===== src/rtl/mac_pkg.sv =====
// mac_pkg: shared constants for the multiply-accumulate datapath.
//   DW_DEF    - default operand width
//   ACC_W_DEF - default accumulator / result width (must be >= 2*DW)
//   CNT_W_DEF - default accumulated-term counter width
//   SH_W      - width of the result right-shift control
package mac_pkg;
  localparam int DW_DEF    = 8;
  localparam int ACC_W_DEF = 20;
  localparam int CNT_W_DEF = 8;
  localparam int SH_W      = 2;
endpackage


===== src/rtl/mac_mult_stage.sv =====
// mac_mult_stage: stage-1 registered multiplier.
// Ports:
//   clk  - clock, rising edge
//   rst  - asynchronous active-low reset
//   ld   - operand pair valid this cycle
//   a, b - unsigned operands (DW bits)
//   p_q  - registered product, zero-extended to ACC_W bits
//   p_v  - p_q holds a product loaded on the previous edge
module mac_mult_stage
  import mac_pkg::*;
#(
  parameter int DW    = DW_DEF,
  parameter int ACC_W = ACC_W_DEF
) (
  input  logic             clk,
  input  logic             rst,
  input  logic             ld,
  input  logic [DW-1:0]    a,
  input  logic [DW-1:0]    b,
  output logic [ACC_W-1:0] p_q,
  output logic             p_v
);

  logic [2*DW-1:0] prod;

  // Full-width unsigned product of the current operand pair.
  always_comb begin
    prod = a * b;
  end

  // Capture the product on ld; the valid flag follows ld every cycle.
  always_ff @(posedge clk or negedge rst) begin
    if (!rst) begin
      p_q <= {ACC_W{1'b0}};
      p_v <= 1'b0;
    end else begin
      p_v <= ld;
      if (ld) begin
        p_q <= ACC_W'(prod);
      end else begin
        p_q <= p_q;
      end
    end
  end

endmodule


===== src/rtl/mac_accum.sv =====
// mac_accum: pipelined multiply-accumulate stage for the matrix-multiply engine.
// Build option: MAC_ACC_SAT_EN - when defined, an accumulator carry-out
// saturates the sum to all-ones; otherwise the sum wraps. The overflow flag
// is raised on carry-out in both builds.
// Ports:
//   clk       - clock, rising edge
//   rst       - asynchronous active-low reset
//   ld        - operand pair valid this cycle
//   clr       - finish current element and restart accumulation
//   a, b      - unsigned operands (DW bits)
//   sh        - logical right shift applied to the result, sampled with clr
//   out_valid - one-cycle pulse, out_* fields valid
//   out_data  - finished (shifted) element
//   out_cnt   - number of products in out_data
//   out_ovf   - accumulator overflowed during this element
module mac_accum
  import mac_pkg::*;
#(
  parameter int DW    = DW_DEF,
  parameter int ACC_W = ACC_W_DEF,
  parameter int CNT_W = CNT_W_DEF
) (
  input  logic             clk,
  input  logic             rst,
  input  logic             ld,
  input  logic             clr,
  input  logic [DW-1:0]    a,
  input  logic [DW-1:0]    b,
  input  logic [SH_W-1:0]  sh,
  output logic             out_valid,
  output logic [ACC_W-1:0] out_data,
  output logic [CNT_W-1:0] out_cnt,
  output logic             out_ovf
);

  logic [ACC_W-1:0] p_q;
  logic             p_v;

  logic [ACC_W-1:0] acc;
  logic [CNT_W-1:0] cnt;
  logic             ovf;

  logic [ACC_W-1:0] addend;
  logic [ACC_W:0]   sum;
  logic             carry;
  logic [ACC_W-1:0] fin;
  logic [CNT_W-1:0] cnt_next;

  mac_mult_stage #(
    .DW    (DW),
    .ACC_W (ACC_W)
  ) u_mult (
    .clk (clk),
    .rst (rst),
    .ld  (ld),
    .a   (a),
    .b   (b),
    .p_q (p_q),
    .p_v (p_v)
  );

  // Next accumulator value including any pending product, with the
  // overflow policy applied to the carry-out.
  always_comb begin
    if (p_v) begin
      addend = p_q;
    end else begin
      addend = {ACC_W{1'b0}};
    end
    sum      = {1'b0, acc} + {1'b0, addend};
    carry    = sum[ACC_W];
    cnt_next = cnt + CNT_W'(p_v);
`ifdef MAC_ACC_SAT_EN
    if (carry) begin
      fin = {ACC_W{1'b1}};
    end else begin
      fin = sum[ACC_W-1:0];
    end
`else
    fin = sum[ACC_W-1:0];
`endif
  end

  // Accumulate, and on clr emit the element while restarting from zero.
  // A product loaded in the clr cycle is still in stage 1, so it lands in
  // the next element automatically.
  always_ff @(posedge clk or negedge rst) begin
    if (!rst) begin
      acc       <= {ACC_W{1'b0}};
      cnt       <= {CNT_W{1'b0}};
      ovf       <= 1'b0;
      out_valid <= 1'b0;
      out_data  <= {ACC_W{1'b0}};
      out_cnt   <= {CNT_W{1'b0}};
      out_ovf   <= 1'b0;
    end else begin
      out_valid <= 1'b0;
      if (clr) begin
        out_data  <= fin >> sh;
        out_cnt   <= cnt_next;
        out_ovf   <= ovf | carry;
        out_valid <= 1'b1;
        acc       <= {ACC_W{1'b0}};
        cnt       <= {CNT_W{1'b0}};
        ovf       <= 1'b0;
      end else if (p_v) begin
        acc <= fin;
        cnt <= cnt_next;
        ovf <= ovf | carry;
      end else begin
        acc <= acc;
        cnt <= cnt;
        ovf <= ovf;
      end
    end
  end

endmodule

===== config.mk =====
export PLATFORM = ihp-sg13g2
export DESIGN_NAME = mac_accum
export DESIGN_NICKNAME = d
export VERILOG_FILES = /design/src/rtl/mac_pkg.sv /design/src/rtl/mac_mult_stage.sv /design/src/rtl/mac_accum.sv
export SDC_FILE = /design/constraint.sdc
export NUM_CORES = 1
export LEC_CHECK = 0
export BUFFER_PORTS_ARGS = -buffer_cell sg13g2_buf_2
export CORE_ASPECT_RATIO = 0.7
export CORE_UTILIZATION = 45
export DETAILED_ROUTE_END_ITERATION = 12
export SYNTH_ARGS = -nofsm -noshare
export SYNTH_HDL_FRONTEND = slang
export SYNTH_HIERARCHICAL = 1
export SYNTH_SLANG_ARGS = --single-unit

===== constraint.sdc =====
create_clock -name clk -period 3.6 [get_ports clk]
set_clock_uncertainty 0.15 [all_clocks]
set_input_delay 0.18 -clock clk [delete_from_list [all_inputs] [get_ports clk]]
set_output_delay 0.18 -clock clk [all_outputs]
set_load 0.005 [all_outputs]

===== ihp-sg13g2_excerpts/config.mk =====
# Some lines of ihp-sg13g2/config.mk
# The design's config.mk overrides what is set with ?=.
export DONT_USE_CELLS += \
sg13g2_lgcp_1 \
sg13g2_sighold \
sg13g2_slgcp_1 \
sg13g2_dfrbp_2
export MIN_ROUTING_LAYER    ?= Metal2
export MAX_ROUTING_LAYER    ?= Metal5

===== ihp-sg13g2_excerpts/tech.lef =====
# Some lines of ihp-sg13g2/lef/sg13g2_tech.lef
LAYER Metal1
  TYPE ROUTING ;
  DIRECTION HORIZONTAL ;
  PITCH 0.42 ;
  WIDTH 0.16 ;
END Metal1
LAYER Metal2
  TYPE ROUTING ;
  DIRECTION VERTICAL ;
  PITCH 0.48 ;
  WIDTH 0.20 ;
END Metal2
LAYER Metal3
  TYPE ROUTING ;
  DIRECTION HORIZONTAL ;
  PITCH 0.42 ;
  WIDTH 0.20 ;
END Metal3
LAYER Metal4
  TYPE ROUTING ;
  DIRECTION VERTICAL ;
  PITCH 0.48 ;
  WIDTH 0.20 ;
END Metal4
LAYER Metal5
  TYPE ROUTING ;
  DIRECTION HORIZONTAL ;
  PITCH 0.42 ;
  WIDTH 0.20 ;
END Metal5
# Some lines of ihp-sg13g2/lef/sg13g2_stdcell.lef
SITE CoreSite
  CLASS CORE ;
  SIZE 0.48 BY 3.78 ;
END CoreSite

===== ihp-sg13g2_excerpts/setRC.tcl =====
# Some lines of ihp-sg13g2/setRC.tcl
# Resistance in kohm and capacitance in pF, per um of wire. Final timing uses extracted values instead.
set_layer_rc -layer Metal2 -resistance 2.53519E-03 -capacitance 1.69121E-04
set_layer_rc -layer Metal3 -resistance 1.54329E-03 -capacitance 1.82832E-04
set_layer_rc -layer Metal4 -resistance 6.31424E-04 -capacitance 1.66454E-04
set_layer_rc -layer Metal5 -resistance 6.84051E-04 -capacitance 8.57431E-05
set_wire_rc -signal -resistance 2.07259E-03 -capacitance 1.73072E-04
set_wire_rc -clock -resistance 2.48603E-03 -capacitance 1.44812E-04

===== ihp-sg13g2_excerpts/cells.lib =====
/* An excerpt, not the whole library; the values are those that the flow read. It holds, for a
   selection of cell families, the type with the most instances after synthesis of the first run. It
   also covers part of the worst setup path after synthesis of the first run. Delay tables are given
   for some arcs of that path, cut to the rows and columns near its slews and loads. Of an arc's
   conditions, only those that set its delay on the path are kept. Further tables are examples, with
   their first few index points only. Everything else is left out. */
/* ihp-sg13g2/lib/sg13g2_stdcell_typ_1p20V_25C.lib */
library (sg13g2_stdcell_typ_1p20V_25C) {
  delay_model : table_lookup;
  capacitive_load_unit (1,pf);
  leakage_power_unit : "1pW";
  time_unit : "1ns";
  voltage_unit : "1V";
  nom_temperature : 25;
  nom_voltage : 1.2;
  operating_conditions (sg13g2_stdcell_typ_1p20V_25C) {
    process : 1;
    temperature : 25;
    voltage : 1.2;
  }
  power_lut_template (POWER_7x7ds1) {
    variable_1 : input_transition_time;
    variable_2 : total_output_net_capacitance;
  }
  lu_table_template (TIMING_DELAY_7x7ds1) {
    variable_1 : input_net_transition;
    variable_2 : total_output_net_capacitance;
  }
  cell (sg13g2_a21o_1) {
    area : 12.7008;
    pin (X) {
      direction : "output";
      function : "((A1*A2)+B1)";
      timing () {
        related_pin : "A1";
        timing_sense : positive_unate;
        timing_type : combinational;
        when : "!B1";
        cell_fall (TIMING_DELAY_7x7ds1) {
          index_1 ("0.0966, 0.174");
          index_2 ("0.001, 0.0234, 0.039");
          values ( \
            "0.121914, 0.18623, 0.222115", \
            "0.142003, 0.208081, 0.244239" \
          );
        }
      }
    }
    pin (A1) {
      direction : "input";
      capacitance : 0.00271758;
      rise_capacitance : 0.00270998;
      fall_capacitance : 0.00272519;
    }
    pin (A2) {
      direction : "input";
      capacitance : 0.00280734;
      rise_capacitance : 0.00285139;
      fall_capacitance : 0.00276328;
    }
    pin (B1) {
      direction : "input";
      capacitance : 0.00263163;
      rise_capacitance : 0.00269596;
      fall_capacitance : 0.00256731;
    }
  }
  cell (sg13g2_a21oi_1) {
    area : 9.072;
    cell_leakage_power : 114.477;
    pin (Y) {
      direction : "output";
      function : "!((A1*A2)+B1)";
    }
    pin (A1) {
      direction : "input";
      capacitance : 0.00301392;
      rise_capacitance : 0.00298592;
      fall_capacitance : 0.00304192;
    }
    pin (A2) {
      direction : "input";
      capacitance : 0.00304949;
      rise_capacitance : 0.00309582;
      fall_capacitance : 0.00300316;
    }
    pin (B1) {
      direction : "input";
      capacitance : 0.00287829;
      rise_capacitance : 0.0029488;
      fall_capacitance : 0.00280779;
    }
  }
  cell (sg13g2_buf_8) {
    area : 23.5872;
    pin (X) {
      direction : "output";
      function : "A";
      timing () {
        related_pin : "A";
        timing_sense : positive_unate;
        timing_type : combinational;
        cell_fall (TIMING_DELAY_7x7ds1) {
          index_1 ("0.0186, 0.0966");
          index_2 ("0.001, 0.1872");
          values ( \
            "0.0630408, 0.128584", \
            "0.100198, 0.166951" \
          );
        }
      }
    }
    pin (A) {
      direction : "input";
      capacitance : 0.00856578;
      rise_capacitance : 0.00870885;
      fall_capacitance : 0.00842272;
    }
  }
  cell (sg13g2_nand2_1) {
    area : 7.2576;
    cell_leakage_power : 81.2456;
    pin (Y) {
      direction : "output";
      function : "!(A*B)";
      timing () {
        related_pin : "B";
        timing_sense : negative_unate;
        timing_type : combinational;
        cell_rise (TIMING_DELAY_7x7ds1) {
          index_1 ("0.0186, 0.0966");
          index_2 ("0.001, 0.0234");
          values ( \
            "0.0264791, 0.090237", \
            "0.0522366, 0.133473" \
          );
        }
      }
      internal_power () {
        related_pin : "B";
        rise_power (POWER_7x7ds1) {
          index_1 ("0.0186, 0.0966");
          index_2 ("0.001, 0.0234");
          values ( \
            "0.00191815, 0.00206323", \
            "0.00176814, 0.00192937" \
          );
        }
      }
    }
    pin (A) {
      direction : "input";
      capacitance : 0.00288593;
      rise_capacitance : 0.00292764;
      fall_capacitance : 0.00284422;
    }
    pin (B) {
      direction : "input";
      capacitance : 0.00297812;
      rise_capacitance : 0.00309603;
      fall_capacitance : 0.0028602;
    }
  }
  cell (sg13g2_nand3b_1) {
    area : 12.7008;
    pin (Y) {
      direction : "output";
      function : "!(!A_N*B*C)";
      timing () {
        related_pin : "A_N";
        timing_sense : positive_unate;
        timing_type : combinational;
        cell_fall (TIMING_DELAY_7x7ds1) {
          index_1 ("0.0186, 0.0966");
          index_2 ("0.001, 0.0234");
          values ( \
            "0.0761481, 0.214057", \
            "0.107709, 0.245637" \
          );
        }
      }
    }
    pin (A_N) {
      direction : "input";
      capacitance : 0.00222256;
      rise_capacitance : 0.00225252;
      fall_capacitance : 0.00219259;
    }
    pin (B) {
      direction : "input";
      capacitance : 0.00297309;
      rise_capacitance : 0.00307879;
      fall_capacitance : 0.00286738;
    }
    pin (C) {
      direction : "input";
      capacitance : 0.00298984;
      rise_capacitance : 0.00311115;
      fall_capacitance : 0.00286853;
    }
  }
  cell (sg13g2_nor2_1) {
    area : 7.2576;
    cell_leakage_power : 82.9235;
    pin (Y) {
      direction : "output";
      function : "!(A+B)";
    }
    pin (A) {
      direction : "input";
      capacitance : 0.00304068;
      rise_capacitance : 0.00301218;
      fall_capacitance : 0.00306918;
    }
    pin (B) {
      direction : "input";
      capacitance : 0.00291906;
      rise_capacitance : 0.00299277;
      fall_capacitance : 0.00284534;
    }
  }
  cell (sg13g2_o21ai_1) {
    area : 9.072;
    cell_leakage_power : 126.64;
    pin (Y) {
      direction : "output";
      function : "!((A1+A2)*B1)";
      timing () {
        related_pin : "A1";
        timing_sense : negative_unate;
        timing_type : combinational;
        cell_rise (TIMING_DELAY_7x7ds1) {
          index_1 ("0.0966, 0.174");
          index_2 ("0.001, 0.0234");
          values ( \
            "0.0953483, 0.256032", \
            "0.113884, 0.283765" \
          );
        }
      }
    }
    pin (A1) {
      direction : "input";
      capacitance : 0.00337155;
      rise_capacitance : 0.00346418;
      fall_capacitance : 0.00327892;
    }
    pin (A2) {
      direction : "input";
      capacitance : 0.0033406;
      rise_capacitance : 0.00352754;
      fall_capacitance : 0.00315366;
    }
    pin (B1) {
      direction : "input";
      capacitance : 0.00320963;
      rise_capacitance : 0.00329962;
      fall_capacitance : 0.00311964;
    }
  }
  cell (sg13g2_xnor2_1) {
    area : 14.5152;
    cell_leakage_power : 194.767;
    pin (Y) {
      direction : "output";
      function : "!(A^B)";
      timing () {
        related_pin : "B";
        timing_sense : positive_unate;
        timing_type : combinational;
        when : "A";
        cell_rise (TIMING_DELAY_7x7ds1) {
          index_1 ("0.0966, 0.174");
          index_2 ("0.001, 0.0234");
          values ( \
            "0.100331, 0.168662", \
            "0.121679, 0.190904" \
          );
        }
      }
      timing () {
        related_pin : "B";
        timing_sense : non_unate;
        timing_type : combinational;
        cell_rise (TIMING_DELAY_7x7ds1) {
          index_1 ("0.0966, 0.174, 0.3294");
          index_2 ("0.001, 0.0234");
          values ( \
            "0.0754391, 0.216223", \
            "0.0931871, 0.250497", \
            "0.117208, 0.310498" \
          );
        }
      }
      internal_power () {
        related_pin : "B";
        rise_power (POWER_7x7ds1) {
          index_1 ("0.0186, 0.0966, 0.174");
          index_2 ("0.001, 0.0234, 0.039");
          values ( \
            "0.00795466, 0.0079216, 0.00774113", \
            "0.00761747, 0.00777512, 0.00773681", \
            "0.00762305, 0.00778906, 0.00773407" \
          );
        }
      }
    }
    pin (A) {
      direction : "input";
      capacitance : 0.00562179;
      rise_capacitance : 0.00565498;
      fall_capacitance : 0.0055886;
    }
    pin (B) {
      direction : "input";
      capacitance : 0.00508831;
      rise_capacitance : 0.00510961;
      fall_capacitance : 0.00506701;
    }
  }
  cell (sg13g2_xor2_1) {
    area : 14.5152;
    pin (X) {
      direction : "output";
      function : "(A^B)";
      timing () {
        related_pin : "B";
        timing_sense : non_unate;
        timing_type : combinational;
        cell_fall (TIMING_DELAY_7x7ds1) {
          index_1 ("0.0966, 0.174, 0.3294");
          index_2 ("0.001, 0.0234");
          values ( \
            "0.0684126, 0.17613", \
            "0.0867431, 0.213214", \
            "0.112062, 0.271723" \
          );
        }
      }
    }
    pin (A) {
      direction : "input";
      capacitance : 0.00574527;
      rise_capacitance : 0.00581365;
      fall_capacitance : 0.00567688;
    }
    pin (B) {
      direction : "input";
      capacitance : 0.00513561;
      rise_capacitance : 0.00521677;
      fall_capacitance : 0.00505445;
    }
  }
}

# Word-level counts from Yosys, hierarchy flattened
# Index checks and enable logic that the tools add are counted.
# classes
addsub	2
muxes	8
bitwise	1
shifts	1
reduce_logical	1
n_mul	1
# ops
op	count
20-bit two-way mux	2
20-bit by 20-bit adder with 21-bit output	1
20-bit by 2-bit right shift with 20-bit output	1
8-bit by 8-bit multiplier with 16-bit output	1
16-bit two-way mux	1
8-bit two-way mux	2
8-bit by 1-bit adder with 8-bit output	1
1-bit two-way mux	3
2-bit nonzero test	1
1-bit bitwise OR	1
# word_totals
inputBits	22
word_cells	23
reg_bits	76
output_inout_bits	30

# Longest topological paths before layout
# Gate-level depths: netlist of the first run.
# logic_depth
ltp_word	5
mapped_depth	20
depth_no_buf	15

# Cells and area by module
# Netlist of the first run, hierarchy kept.
# by_module_without_submodules
mod	area_per_inst_um2	instances	seq_area_each_um2	cells_each
mac_accum	8390.8	1	2890.3	614
mac_mult_stage	6164.9	1	832.8	538

# Least setup slack after synthesis of the first run
# No wires, ideal clock.
# synth_path
path_type	input to register
start	input a[6]
end	register u_mult.p_q[14]
arrival_time_ns	2.326
stages	17
n_path_buf	2
t_required_ns	3.318
setup_time_ns	0.132
path_slack_ns	0.992
cell_sequence	buf_8 nand2_1 xor2_1 xor2_1 xnor2_1 xnor2_1 a21oi_1 a221oi_1 xor2_1 o21ai_1 a221oi_1 nand3b_1 a21o_1 buf_4 o21ai_1 a21o_1 nand4_1
# synth_via
elab_chain_cells	1
# synth_lines
item	line	source
start: declaration	mac_accum.sv:27	input logic [DW-1:0] a,
8-bit by 8-bit multiplier with 16-bit output	mac_mult_stage.sv:28	prod = a * b;
end signal: assignment	mac_mult_stage.sv:34	p_q <= {ACC_W{1'b0}};
end signal: assignment	mac_mult_stage.sv:39	p_q <= ACC_W'(prod);
end signal: assignment	mac_mult_stage.sv:41	p_q <= p_q;
end: declaration	mac_mult_stage.sv:20	output logic [ACC_W-1:0] p_q,
# No other way between the ends.
# A chain may end at the register's enable or synchronous reset.

# Worst setup path in the final report of the first run
# layout_path
start	input b[3]
end	register u_mult.p_q[14]
# layout_via
elab_chain_cells	1
# layout_lines
item	line	source
start: declaration	mac_accum.sv:28	input logic [DW-1:0] b,
8-bit by 8-bit multiplier with 16-bit output	mac_mult_stage.sv:28	
# No other way between the ends.

# Use of the excerpt's cells after synthesis of the first run
# synth_cell_usage
cell	count	total_area_um2
nand2_1	161	1168.5
nor2_1	109	791.1
o21ai_1	108	979.8
a21oi_1	90	816.5
xnor2_1	87	1262.8
xor2_1	41	595.1
a21o_1	29	368.3
buf_8	16	377.4
nand3b_1	5	63.5
types not in the excerpt (31)	506	8132.7
total	1152	14555.7

# Slew, load and delay along the worst setup path after synthesis of the first run
# No wires, ideal clock.
# synth_path_start
path_type	input to register
input_arrival_ns	0.1800
# synth_arcs
cell	pins	edges	in_slew_ns	fanout	load_cap_pF	cell_delay_ns	t_out_ns
buf_8	A -> X	fall -> fall	0.0000	9	0.0252	0.0627	0.2427
nand2_1	B -> Y	fall -> rise	0.0244	1	0.0058	0.0424	0.2850
xor2_1	A -> X	rise -> rise	0.0379	2	0.0103	0.1366	0.4216
xor2_1	B -> X	rise -> rise	0.1139	5	0.0176	0.2075	0.6292
xnor2_1	B -> Y	rise -> rise	0.1735	1	0.0051	0.1342	0.7634
xnor2_1	B -> Y	rise -> rise	0.0967	6	0.0202	0.1963	0.9597
a21oi_1	A1 -> Y	rise -> fall	0.1985	1	0.0030	0.1026	1.0623
a221oi_1	A1 -> Y	fall -> rise	0.0689	1	0.0052	0.1631	1.2253
xor2_1	B -> X	rise -> fall	0.1358	7	0.0204	0.1793	1.4047
o21ai_1	A1 -> Y	fall -> rise	0.1482	1	0.0029	0.1220	1.5266
a221oi_1	B1 -> Y	rise -> fall	0.0776	1	0.0022	0.0751	1.6017
nand3b_1	A_N -> Y	fall -> fall	0.0684	4	0.0117	0.1624	1.7641
a21o_1	A1 -> X	fall -> fall	0.1226	1	0.0036	0.1360	1.9001
buf_4	A -> X	fall -> fall	0.0296	5	0.0204	0.0812	1.9814
o21ai_1	A2 -> Y	fall -> rise	0.0309	3	0.0088	0.1184	2.0998
a21o_1	A1 -> X	rise -> rise	0.1347	1	0.0031	0.1359	2.2358
nand4_1	D -> Y	rise -> fall	0.0317	1	0.0014	0.0907	2.3265
# synth_path_end
arrival_time_ns	2.3265
t_required_ns	3.3181
path_slack_ns	0.9916

==> impl_metrics.ini, run 1 <==
[status]
outcome = finished with violations
violations = max-fanout violations

[detailed_routing]
detail_route.wl_per_cell_microns = 22.8
drt_iter0_drc = 371
wl_microns = 27800
vias = 7668
first_pass_iters = 4
viasPerCell = 6.30
ant_nets = 0
drc = 0

[clock_tree]
cts_resized = 0
cts_tree = built
cts.sinks = 76
clock_path_buffers = 2
cts_setup_buffers = 0
cts_buffers = 17
root_buffer = buf_8
cts.clk_slew.worst_paths_ps = 30
h-tree-depth = 4
clk_latency_ps = 290

[worst_setup_path]
critPathLaunchType = input port
critPathCaptureType = flop
crit_arrival_ps = 2980
rrSetupSlack_ps = 890
path_max_fanout = 8
timing_worst_setup_path_type = input port to flop
required_ps = 3620

[floorplan]
start_util_pct = 46.0
nWellTaps = 0
die_x_microns = 250
placementRows = 39
ios = 52
dieArea_sq_um = 46400
die_y_microns = 185
core_area_sq_um = 31600

[grt]
antenna_found_initial = 0
grt_pass1_wl_microns = 46500
grtUsageTotal_pct = 8.18
gr-total-overflow = 0
grt_max_degree = 17
grt_pass1_vias = 7951

[sta]
drv_fanout = 1
finalMaxSlewViolations = 0
hold-worst-slack_ps = 104
relSlewSlack_pct = 87.3
setup_violations = 0
fin_setup_tns_ps = 0
tightestPinTransition_ps = 318
rsz0062_at_grt = no
timing.final.crit_share_pct = 82.4
final_hold_viol_count = 0
fin_crit_ps = 2970
fmax_mhz = 337

[synthesis]
netlist_area_sq_um = 14600
ys_top_cells_by_area = dfrbpq_1 (26%), xnor2_1 (8.7%), nand2_1 (8.0%), o21ai_1 (6.7%), a21oi_1 (5.6%)
synth.distinct_cells = 40
synth_top_area_cell = dfrbpq_1
ys_warn_count = 4
yosys-top-cells-count = nand2_1 (161), nor2_1 (109), o21ai_1 (108), a21oi_1 (90), xnor2_1 (87)
yosys_most_used_dff = dfrbpq_1
synth_simple_gate_area_share_pct = 29.0
synth.most_common_cell = nand2_1
synthMuxAreaShare_pct = 3.14
netlist.area_leader.share_pct = 25.6
synth_comb_area_leader = simple AND/OR/NAND/NOR gates
synth_compound_area_share_pct = 20.5
ys_seq_elements = 76
synth_xor_area_share_pct = 12.8
ys_seq_area_share_pct = 25.6
post_synth.cell_area_avg_sq_um = 12.6
synthCells = 1152

[finish]
final_util_pct = 48.6
syn_to_final_growth_pct = 5.53
num_antenna_cells = 0
multi_input_area_sq_um = 9530
final-seq-area_sq_um = 3720
final_nets = 1238
post_route_cells_drive_above_1_share_pct = 7.31
final.fill_count = 1928

[placed_design]
hpwl_microns = 22600
place_congestion = 0.457
io_buffers = 51

[pwr]
vdd_ir_drop_max_mv = 8.07
powerDensity_nw_per_um2 = 262
p_leak_nw = 1090

[run]
max_cap_viol_count = 0

[worst_hold_path]
hp-class = input port to flop
==> repair_timing <==
| item | 4_1_cts | 5_1_grt |
|---|---|---|
| setup endpoints to repair | 0 | 0 |
| endpoints found under the hold margin | 8 | 0 |
| hold buffers | 3 | 0 |
==> layout by cell type, fill, tap and decap left out, types with 5 or more instances in the layout <==
cell | Yosys | layout
nor2_1 | 109 | 109
a21oi_1 | 90 | 90
xnor2_1 | 87 | 87
a21o_1 | 29 | 29
nand4_1 | 21 | 21
or2_1 | 24 | 24
nor2b_1 | 27 | 27
buf_2 | 19 | 52
a221oi_1 | 27 | 27
nand2b_1 | 16 | 16
dfrbpq_1 | 76 | 76
nand2_1 | 161 | 161
o21ai_1 | 108 | 108
mux2_1 | 23 | 23
and3_1 | 7 | 7
a21oi_2 | 5 | 5
and2_1 | 45 | 45
inv_1 | 38 | 42
buf_16 | 1 | 16
nand3_1 | 40 | 40
xor2_1 | 41 | 41
nor3_1 | 22 | 22
nand3b_1 | 5 | 5
a22oi_1 | 32 | 32
buf_1 | 46 | 80
==> where the power goes <==
part | internal, mW | total [mW] | switching (mW)
clock network | 0.667 | 0.946 | 0.278
registers | 1.43 | 1.58 | 0.149
logic | 0.656 | 1.50 | 0.840
total | 2.75 | 4.02 | 1.27
==> worst max-delay path, cell delays in order <==
cell      delay [ps]
buf_2             80
buf_1            210
nand2_1          160
o21ai_1          280
xnor2_1          160
xnor2_1          290
a221oi_1         160
nor4_2           140
o21ai_1          120
a221oi_1         220
or3_1            150
nand3b_1         180
a21o_1           220
o21ai_1          170
a21o_1           150
nand4_1           90
==> state kept, by name, indices dropped and copies added (netlist names) <==
signal,count
u_mult/p_v,1
acc,20
ovf,1
cnt,8
out_ovf,1
out_cnt,8
u_mult/p_q,16
out_valid,1
out_data,20
==> stage by stage <==
| step | instance area, sq um | setup slack, ps | power (mW) | std cells |
|---|---|---|---|---|
| after floorplan | 14600 | 992 | 2.79 | 1155 |
| after global placement | 14500 | 497 | 3.05 | 1194 |
| after detailed placement | 14500 | 386 | 3.07 | 1194 |
| after CTS | 15400 | 683 | 4.04 | 1218 |
| after global routing | 15400 | 269 | 4.28 | 1218 |
| final | 15400 | 633 | 4.02 | 1218 |
==> cells by family (layout without fill, tap and decap cells) <==
logic type             count (synthesis)  count (layout)
AND/OR/NAND/NOR                      499             499
AO/OA/AOI/OAI                        292             292
buffers and inverters                131             194
XOR/XNOR                             128             128
flip-flops                            76              76
multiplexers                          25              25
other                                  1               4
==> metal layers <==
metal   track usage (%)  up-vias  wire, microns
Metal4                0        2            435
Metal1                -     4091              -
Metal5                0        -              5
Metal2             18.5     3456          13900
Metal3             14.6      119          13500
==> final timing paths <==
kind | start | end | depth (start not counted)
max in group asynchronous | rst | cnt[5] | 6
max reg2reg | u_mult/p_v | out_data[17] | 13
max | b[3] | u_mult/p_q[14] | 16
min in group asynchronous | rst | ovf | 2
min reg2reg | out_data[6] | out_data[6] | 2
min | a[0] | u_mult/p_q[1] | 4
==> area by class of cell <==
type	count	area share (%)
multi-input cells	944	62.0
flip-flops and latches	76	24.2
clock inverters	4	0.142
clock buffers	17	4.88
tie cells	4	0.189
inverters	38	1.35
repair buffers	135	7.17
No activity file was read; power rests on OpenSTA's default activity.
==> run 2: changes to the inputs <==
==> constraint.sdc (replaced) <==
create_clock -name clk -period 2.5 [get_ports clk]
set_clock_uncertainty 0.15 [all_clocks]
set_input_delay 0.125 -clock clk [delete_from_list [all_inputs] [get_ports clk]]
set_output_delay 0.125 -clock clk [all_outputs]
set_load 0.005 [all_outputs]
==> run 2 against run 1 <==
- the flow still finishes with violations (max-fanout violations)
- setup slack got worse by 630 ps
- critical path depth rose by 5
- sequential power rose by 45%
- highest routed layer unchanged
- total power rose by 53%
- core utilization rose by 6.6 points
- first-iteration DRC count rose by 32%
- die area did not move
- register-to-register slack got worse by 690 ps
- clock-buffer cell count did not move
- sequential share of layout area fell by 2.9 points
==> impl_metrics.ini, run 2 (synthesis gave the netlist of run 1 again) <==
[status]
outcome = finished with violations
violations = max-fanout violations

[grt]
grt_pass1_vias = 8575
grt_max_degree = 17
gr-total-overflow = 0
antenna_found_initial = 0
grtUsageTotal_pct = 8.82
grt_pass1_wl_microns = 49900

[worst_hold_path]
whs_endpoint = out_data[4]
min_path_cells = 2
hp-class = flop to flop
min-delay-start = out_data[4]

[pwr]
p_int_mw = 4.18
p_leak_nw = 985
powerDensity_nw_per_um2 = 352
power.net_switching_mw = 1.97
p_clk_share_pct = 22.2
total_power_mw = 6.15
vdd_ir_drop_max_mv = 13.1
p_comb_share_pct = 40.5
seq_power_share_pct = 37.3
swShare_pct = 32.0

[detailed_routing]
ant_nets = 0
wl_metal3_microns = 14900
wl_microns = 31000
drc = 0
metal2Wirelength_microns = 15500
detail_route.wl_per_cell_microns = 21.6
first_pass_iters = 5
viasPerCell = 5.93
drt_iter0_drc = 488
vias = 8508
metal4_length_microns = 632

[floorplan]
start_util_pct = 46.0
die_x_microns = 250
ios = 52
dieArea_sq_um = 46400
core_area_sq_um = 31600
nWellTaps = 0
die_y_microns = 185
placementRows = 39

[finish]
final_common_cell = buf_1
largest_registers = acc x20, out_data x20, u_mult/p_q x16
num_antenna_cells = 0
syn_to_final_growth_pct = 19.9
final.fill_count = 1846
final_util_pct = 55.2
final_nets = 1454
post_route_cells_drive_above_1_share_pct = 11.5
final_cell_mix = buf_1 (241), nand2_1 (152), o21ai_1 (108)

[clock_tree]
cts.clk_slew.worst_paths_ps = 30
root_buffer = buf_8
cts_tree = built
h-tree-depth = 4
clock_path_buffers = 2
cts_buffers = 17
cts.sinks = 76
clk_latency_ps = 300

[run]
max_cap_viol_count = 0

[worst_setup_path]
required_ps = 2510
crit_arrival_ps = 2510
rr_worst_depth = 15
critPathLaunchType = input port
r2r-start = u_mult/p_v
rrSetupSlack_ps = 200
timing_worst_setup_path_type = input port to flop
critPathCaptureType = flop
path_max_fanout = 7
r2r_end = out_data[17]

[sta]
timing.final.crit_share_pct = 100
drv_fanout = 1
rsz0062_at_grt = yes
relSlewSlack_pct = 86.4
fin_setup_tns_ps = 0
setup_violations = 0
finalMaxSlewViolations = 0
fin_crit_ps = 2500
tightestPinTransition_ps = 341
fmax_mhz = 400
final_hold_viol_count = 0

[placed_design]
hpwl_microns = 25100
place_congestion = 0.455
io_buffers = 51
[run 2: metrics by stage]
| step | worst slack, ps | instance area [sq um] | hold WS, ps | std cells |
|---|---|---|---|---|
| floorplan | -53.3 | 14600 | 7.23 | 1155 |
| global placement | -323 | 16000 | 133 | 1372 |
| detailed placement | -353 | 16000 | 133 | 1372 |
| CTS | 3.08 | 16900 | 110 | 1404 |
| global route | -165 | 17500 | 132 | 1434 |
| finish | 0.219 | 17500 | 142 | 1434 |
[run 2: cell type report]
| class | instances | area (sq um) | area share (%) |
|---|---|---|---|
| repair buffers | 351 | 3090 | 17.7 |
| multi-input cells | 944 | 9630 | 55.2 |
| flip-flops and latches | 76 | 3720 | 21.3 |
| tie cells | 4 | 29.0 | 0.166 |
| inverters | 38 | 207 | 1.19 |
| clock inverters | 4 | 21.8 | 0.125 |
| clock buffers | 17 | 749 | 4.29 |
[run 2: worst max path at each step]
stage,start,endpoint,slack [ps]
2_1_floorplan,a[6],u_mult/p_q[14],-50
3_3_place_gp,a[2],u_mult/p_q[15],-320
3_5_place_dp,a[2],u_mult/p_q[14],-350
4_1_cts,a[2],u_mult/p_q[14],3
5_1_grt,b[4],u_mult/p_q[14],-170
6_report,a[2],u_mult/p_q[14],0.2
[run 2: critical path, cell delays in order]
cell      delay (ps)
buf_8             60
buf_8             70
buf_2            100
nand4_1          130
o21ai_1          100
buf_1            120
inv_1             50
a21o_1           120
a221oi_1         170
xnor2_1          130
buf_2            120
buf_1             80
xor2_1           190
nand3_1          130
a221oi_1         170
nand3b_1         130
a21o_1           150
buf_1             90
nor3_2            50
o21ai_1          110
nand4_1          130
[run 2: power groups by stage]
| stage | combinational [mW] | sequential (mW) | clock [mW] |
|---|---|---|---|
| floorplan | 1.85 | 2.16 | 0 |
| global placement | 2.27 | 2.30 | 0 |
| detailed placement | 2.32 | 2.30 | 0 |
| CTS | 2.36 | 2.29 | 1.38 |
| global route | 2.77 | 2.33 | 1.43 |
| finish | 2.49 | 2.29 | 1.37 |
[run 2: routing by layer]
layer   part of all wire, %  vias up  track usage (%)
Metal5                0.061        -           0.0903
Metal1                    -     4528                -
Metal3                   48      153             15.8
Metal4                  2.0        4           0.0857
Metal2                   50     3823             19.6
[run 2: timing repair]
item | 4_1_cts | 5_1_grt
pin swaps | 17 | 65
gates cloned | 0 | 0
setup buffers | 7 | 32
endpoints found under the setup margin | 3 | 16
resized for setup | 4 | 54
hold endpoints to repair | 15 | 0
hold buffers | 4 | 0
==> run 3: changes to the inputs <==
--- a/config.mk
+++ b/config.mk
@@ -5,10 +5,12 @@
 export SDC_FILE = /design/constraint.sdc
 export NUM_CORES = 1
 export LEC_CHECK = 0
+export ABC_AREA = 1
 export BUFFER_PORTS_ARGS = -buffer_cell sg13g2_buf_2
 export CORE_ASPECT_RATIO = 0.7
 export CORE_UTILIZATION = 45
 export DETAILED_ROUTE_END_ITERATION = 12
+export PLACE_DENSITY = 0.65
 export SYNTH_ARGS = -nofsm -noshare
 export SYNTH_HDL_FRONTEND = slang
 export SYNTH_HIERARCHICAL = 1
==> run 3 against run 2 <==
- the flow still finishes with violations (max-fanout violations)
- combinational power down 31%
- cell area down 24%
- register-to-register slack about the same
- synthesized area down 20%
- critical path depth up 3
- sequential share of layout area up 6.7 points
- synthesized cell count down 17%
- sequential cell count unchanged
- die area down 16%
==> impl_metrics.ini, run 3 <==
[worst_setup_path]
crit_buf_inv = 0
timing_worst_setup_path_type = flop to flop
cpPeakStageDelay_ps = 200
path_max_fanout = 6
cp_top_family = simple AND/OR/NAND/NOR gates
critPathMostFrequentCell = nand2_2
required_ps = 2530
critPathLaunchType = flop
path_cells = nand3_1, o21ai_1, nand2_1, nand2_2, nand2_2, nand2_2, nand2_2, nand2_2, nand3_1, nand2_2, nand2_2, nand2_2, nand3_1, nand2_2, nand2_2, nand2_2, nand2_2, nand2_2, nand2_2, nand3_1, nand3_1, nor2b_1, nor2b_1, nand2_1
critPathCaptureType = flop
crit_arrival_ps = 2340
crit_slowest_cell = dfrbpq_1

[detailed_routing]
drc = 0
detail_route.wl_per_cell_microns = 19.3
wl_microns = 21100
drt_iter0_drc = 222
ant_nets = 0
viasPerCell = 5.46
vias = 5946
first_pass_iters = 4

[floorplan]
nWellTaps = 0
dieArea_sq_um = 38700
ios = 52
placementRows = 35
die_y_microns = 170
die_x_microns = 228
start_util_pct = 46.0
core_area_sq_um = 25500

[placed_design]
place_congestion = 0.466
hpwl_microns = 17300
io_buffers = 51

[finish]
final_common_cell = nand2_1
num_antenna_cells = 0
largest_registers = acc x20, out_data x20, u_mult/p_q x16
post_route_cells_drive_above_1_share_pct = 12.9
syn_to_final_growth_pct = 13.3
final_nets = 1110
multi_input_area_sq_um = 6770
final_cell_mix = nand2_1 (161), inv_1 (127), nor2_1 (99)
final.fill_count = 1559
final-seq-area_sq_um = 3720

[synthesis]
ys_warn_count = 4
synth.distinct_cells = 29
ys_seq_elements = 76
netlist_area_sq_um = 11700
netlist.area_leader.share_pct = 31.8
ys_seq_area_share_pct = 31.8
ys_top_cells_by_area = dfrbpq_1 (32%), nand2_1 (10%), xnor2_1 (7.9%), nor2_1 (6.2%), inv_1 (5.7%)
synth_top_area_cell = dfrbpq_1
yosys_most_used_dff = dfrbpq_1
synth.most_common_cell = nand2_1
yosys-top-cells-count = nand2_1 (168), inv_1 (123), nor2_1 (100), dfrbpq_1 (76), a21oi_1 (72)
post_synth.cell_area_avg_sq_um = 12.3
synthCells = 953

[clock_tree]
cts.sinks = 76
h-tree-depth = 4
cts_tree = built
clock_path_buffers = 2
cts.clk_slew.worst_paths_ps = 30
cts_buffers = 17
clk_latency_ps = 300
root_buffer = buf_8

[pwr]
total_power_mw = 5.23
p_comb_share_pct = 32.7
swShare_pct = 28.7
seq_power_share_pct = 41.1
p_int_mw = 3.73
power.net_switching_mw = 1.50
p_clk_share_pct = 26.2
p_leak_nw = 822
powerDensity_nw_per_um2 = 394
vdd_ir_drop_max_mv = 9.13

[grt]
grt_max_degree = 17
grt_pass1_vias = 6189
antenna_found_initial = 0
grtUsageTotal_pct = 7.62
groute.layer.metal4.usage_pct = 0
top_usage_layer = Metal2
grt_pass1_wl_microns = 35400
gr-usage-metal3_pct = 13.8
grt_use_metal2_pct = 16.9
gr-total-overflow = 0

[sta]
hold-worst-slack_ps = 56.8
finalMaxSlewViolations = 0
relSlewSlack_pct = 91.0
tightestPinTransition_ps = 227
setup_violations = 0
timing.final.crit_share_pct = 92.4
fmax_mhz = 433
fin_setup_tns_ps = 0
final_hold_viol_count = 0
fin_crit_ps = 2310
drv_fanout = 1

[worst_hold_path]
hp-class = input port to flop

[run]
max_cap_viol_count = 0

[status]
outcome = finished with violations
violations = max-fanout violations
==> run 3: layout make-up <==
class,count,area share (%)
Multi-Input combinational cell,710,51.0
Sequential cell,76,28.1
Timing Repair Buffer,154,9.72
Clock buffer,17,5.65
Inverter,125,5.16
Tie cell,4,0.219
Clock inverter,4,0.164
==> run 3: logic make-up after synthesis <==
family | Yosys count | synth area share (%)
and+or+nand+nor | 469 | 33.3
buffers and inverters | 166 | 10.7
AOI/OAI and AO/OA | 139 | 11.4
xor gates and xnor gates | 100 | 12.4
DFF | 76 | 31.8
muxes | 2 | 0.310
other | 1 | 0.0620
==> run 3: path summary, 6_finish.rpt <==
| path | slack [ps] | cells past startpoint | endpoint | startpoint |
|---|---|---|---|---|
| min | 60 | 4 | out_data[7] | sh[0] |
| max in group asynchronous | 1230 | 5 | cnt[2] | rst |
| min reg2reg | 150 | 2 | out_data[19] | out_data[19] |
| min in group asynchronous | 290 | 2 | out_data[8] | rst |
| max | 190 | 24 | out_data[17] | u_mult/p_q[0] |
| max reg2reg | 190 | 24 | out_data[17] | u_mult/p_q[0] |
==> run 3: worst min-delay path, delay by kind of cell <==
family,cells,cell delay [ps]
AOI/OAI and AO/OA,2,200
buffers and inverters,2,140
==> run 3: stage by stage <==
stage	instance area (sq um)	cells	util (%)	setup slack (ps)
2_1_floorplan	11700	956	-	274
3_3_place_gp	12200	1051	48.1	-49.7
3_5_place_dp	12200	1051	48.1	-67.4
4_1_cts	13100	1078	51.5	126
5_1_grt	13300	1090	52.1	-21.4
6_report	13300	1090	52.1	189
==> run 3: timing repair <==
| action | 4_1_cts | 5_1_grt |
|---|---|---|
| hold buffers | 6 | 0 |
| setup endpoints to repair | 0 | 15 |
| endpoints found under the hold margin | 16 | 0 |
| setup buffers | 0 | 12 |
| resized for setup | 0 | 16 |
==> run 3: power groups by stage <==
stage / Clock, mW / Sequential (mW) / Combinational, mW
2_1_floorplan: 0 / 2.14 / 1.26
3_3_place_gp: 0 / 2.16 / 1.66
3_5_place_dp: 0 / 2.17 / 1.68
4_1_cts: 1.38 / 2.15 / 1.70
5_1_grt: 1.44 / 2.18 / 1.95
6_report: 1.37 / 2.15 / 1.71
==> run 3: per-layer routing <==
| layer | routed length, microns | vias up |
|---|---|---|
| Metal1 | - | 3309 |
| Metal2 | 10700 | 2561 |
| Metal3 | 10200 | 72 |
| Metal4 | 228 | 4 |
| Metal5 | 7 | - |
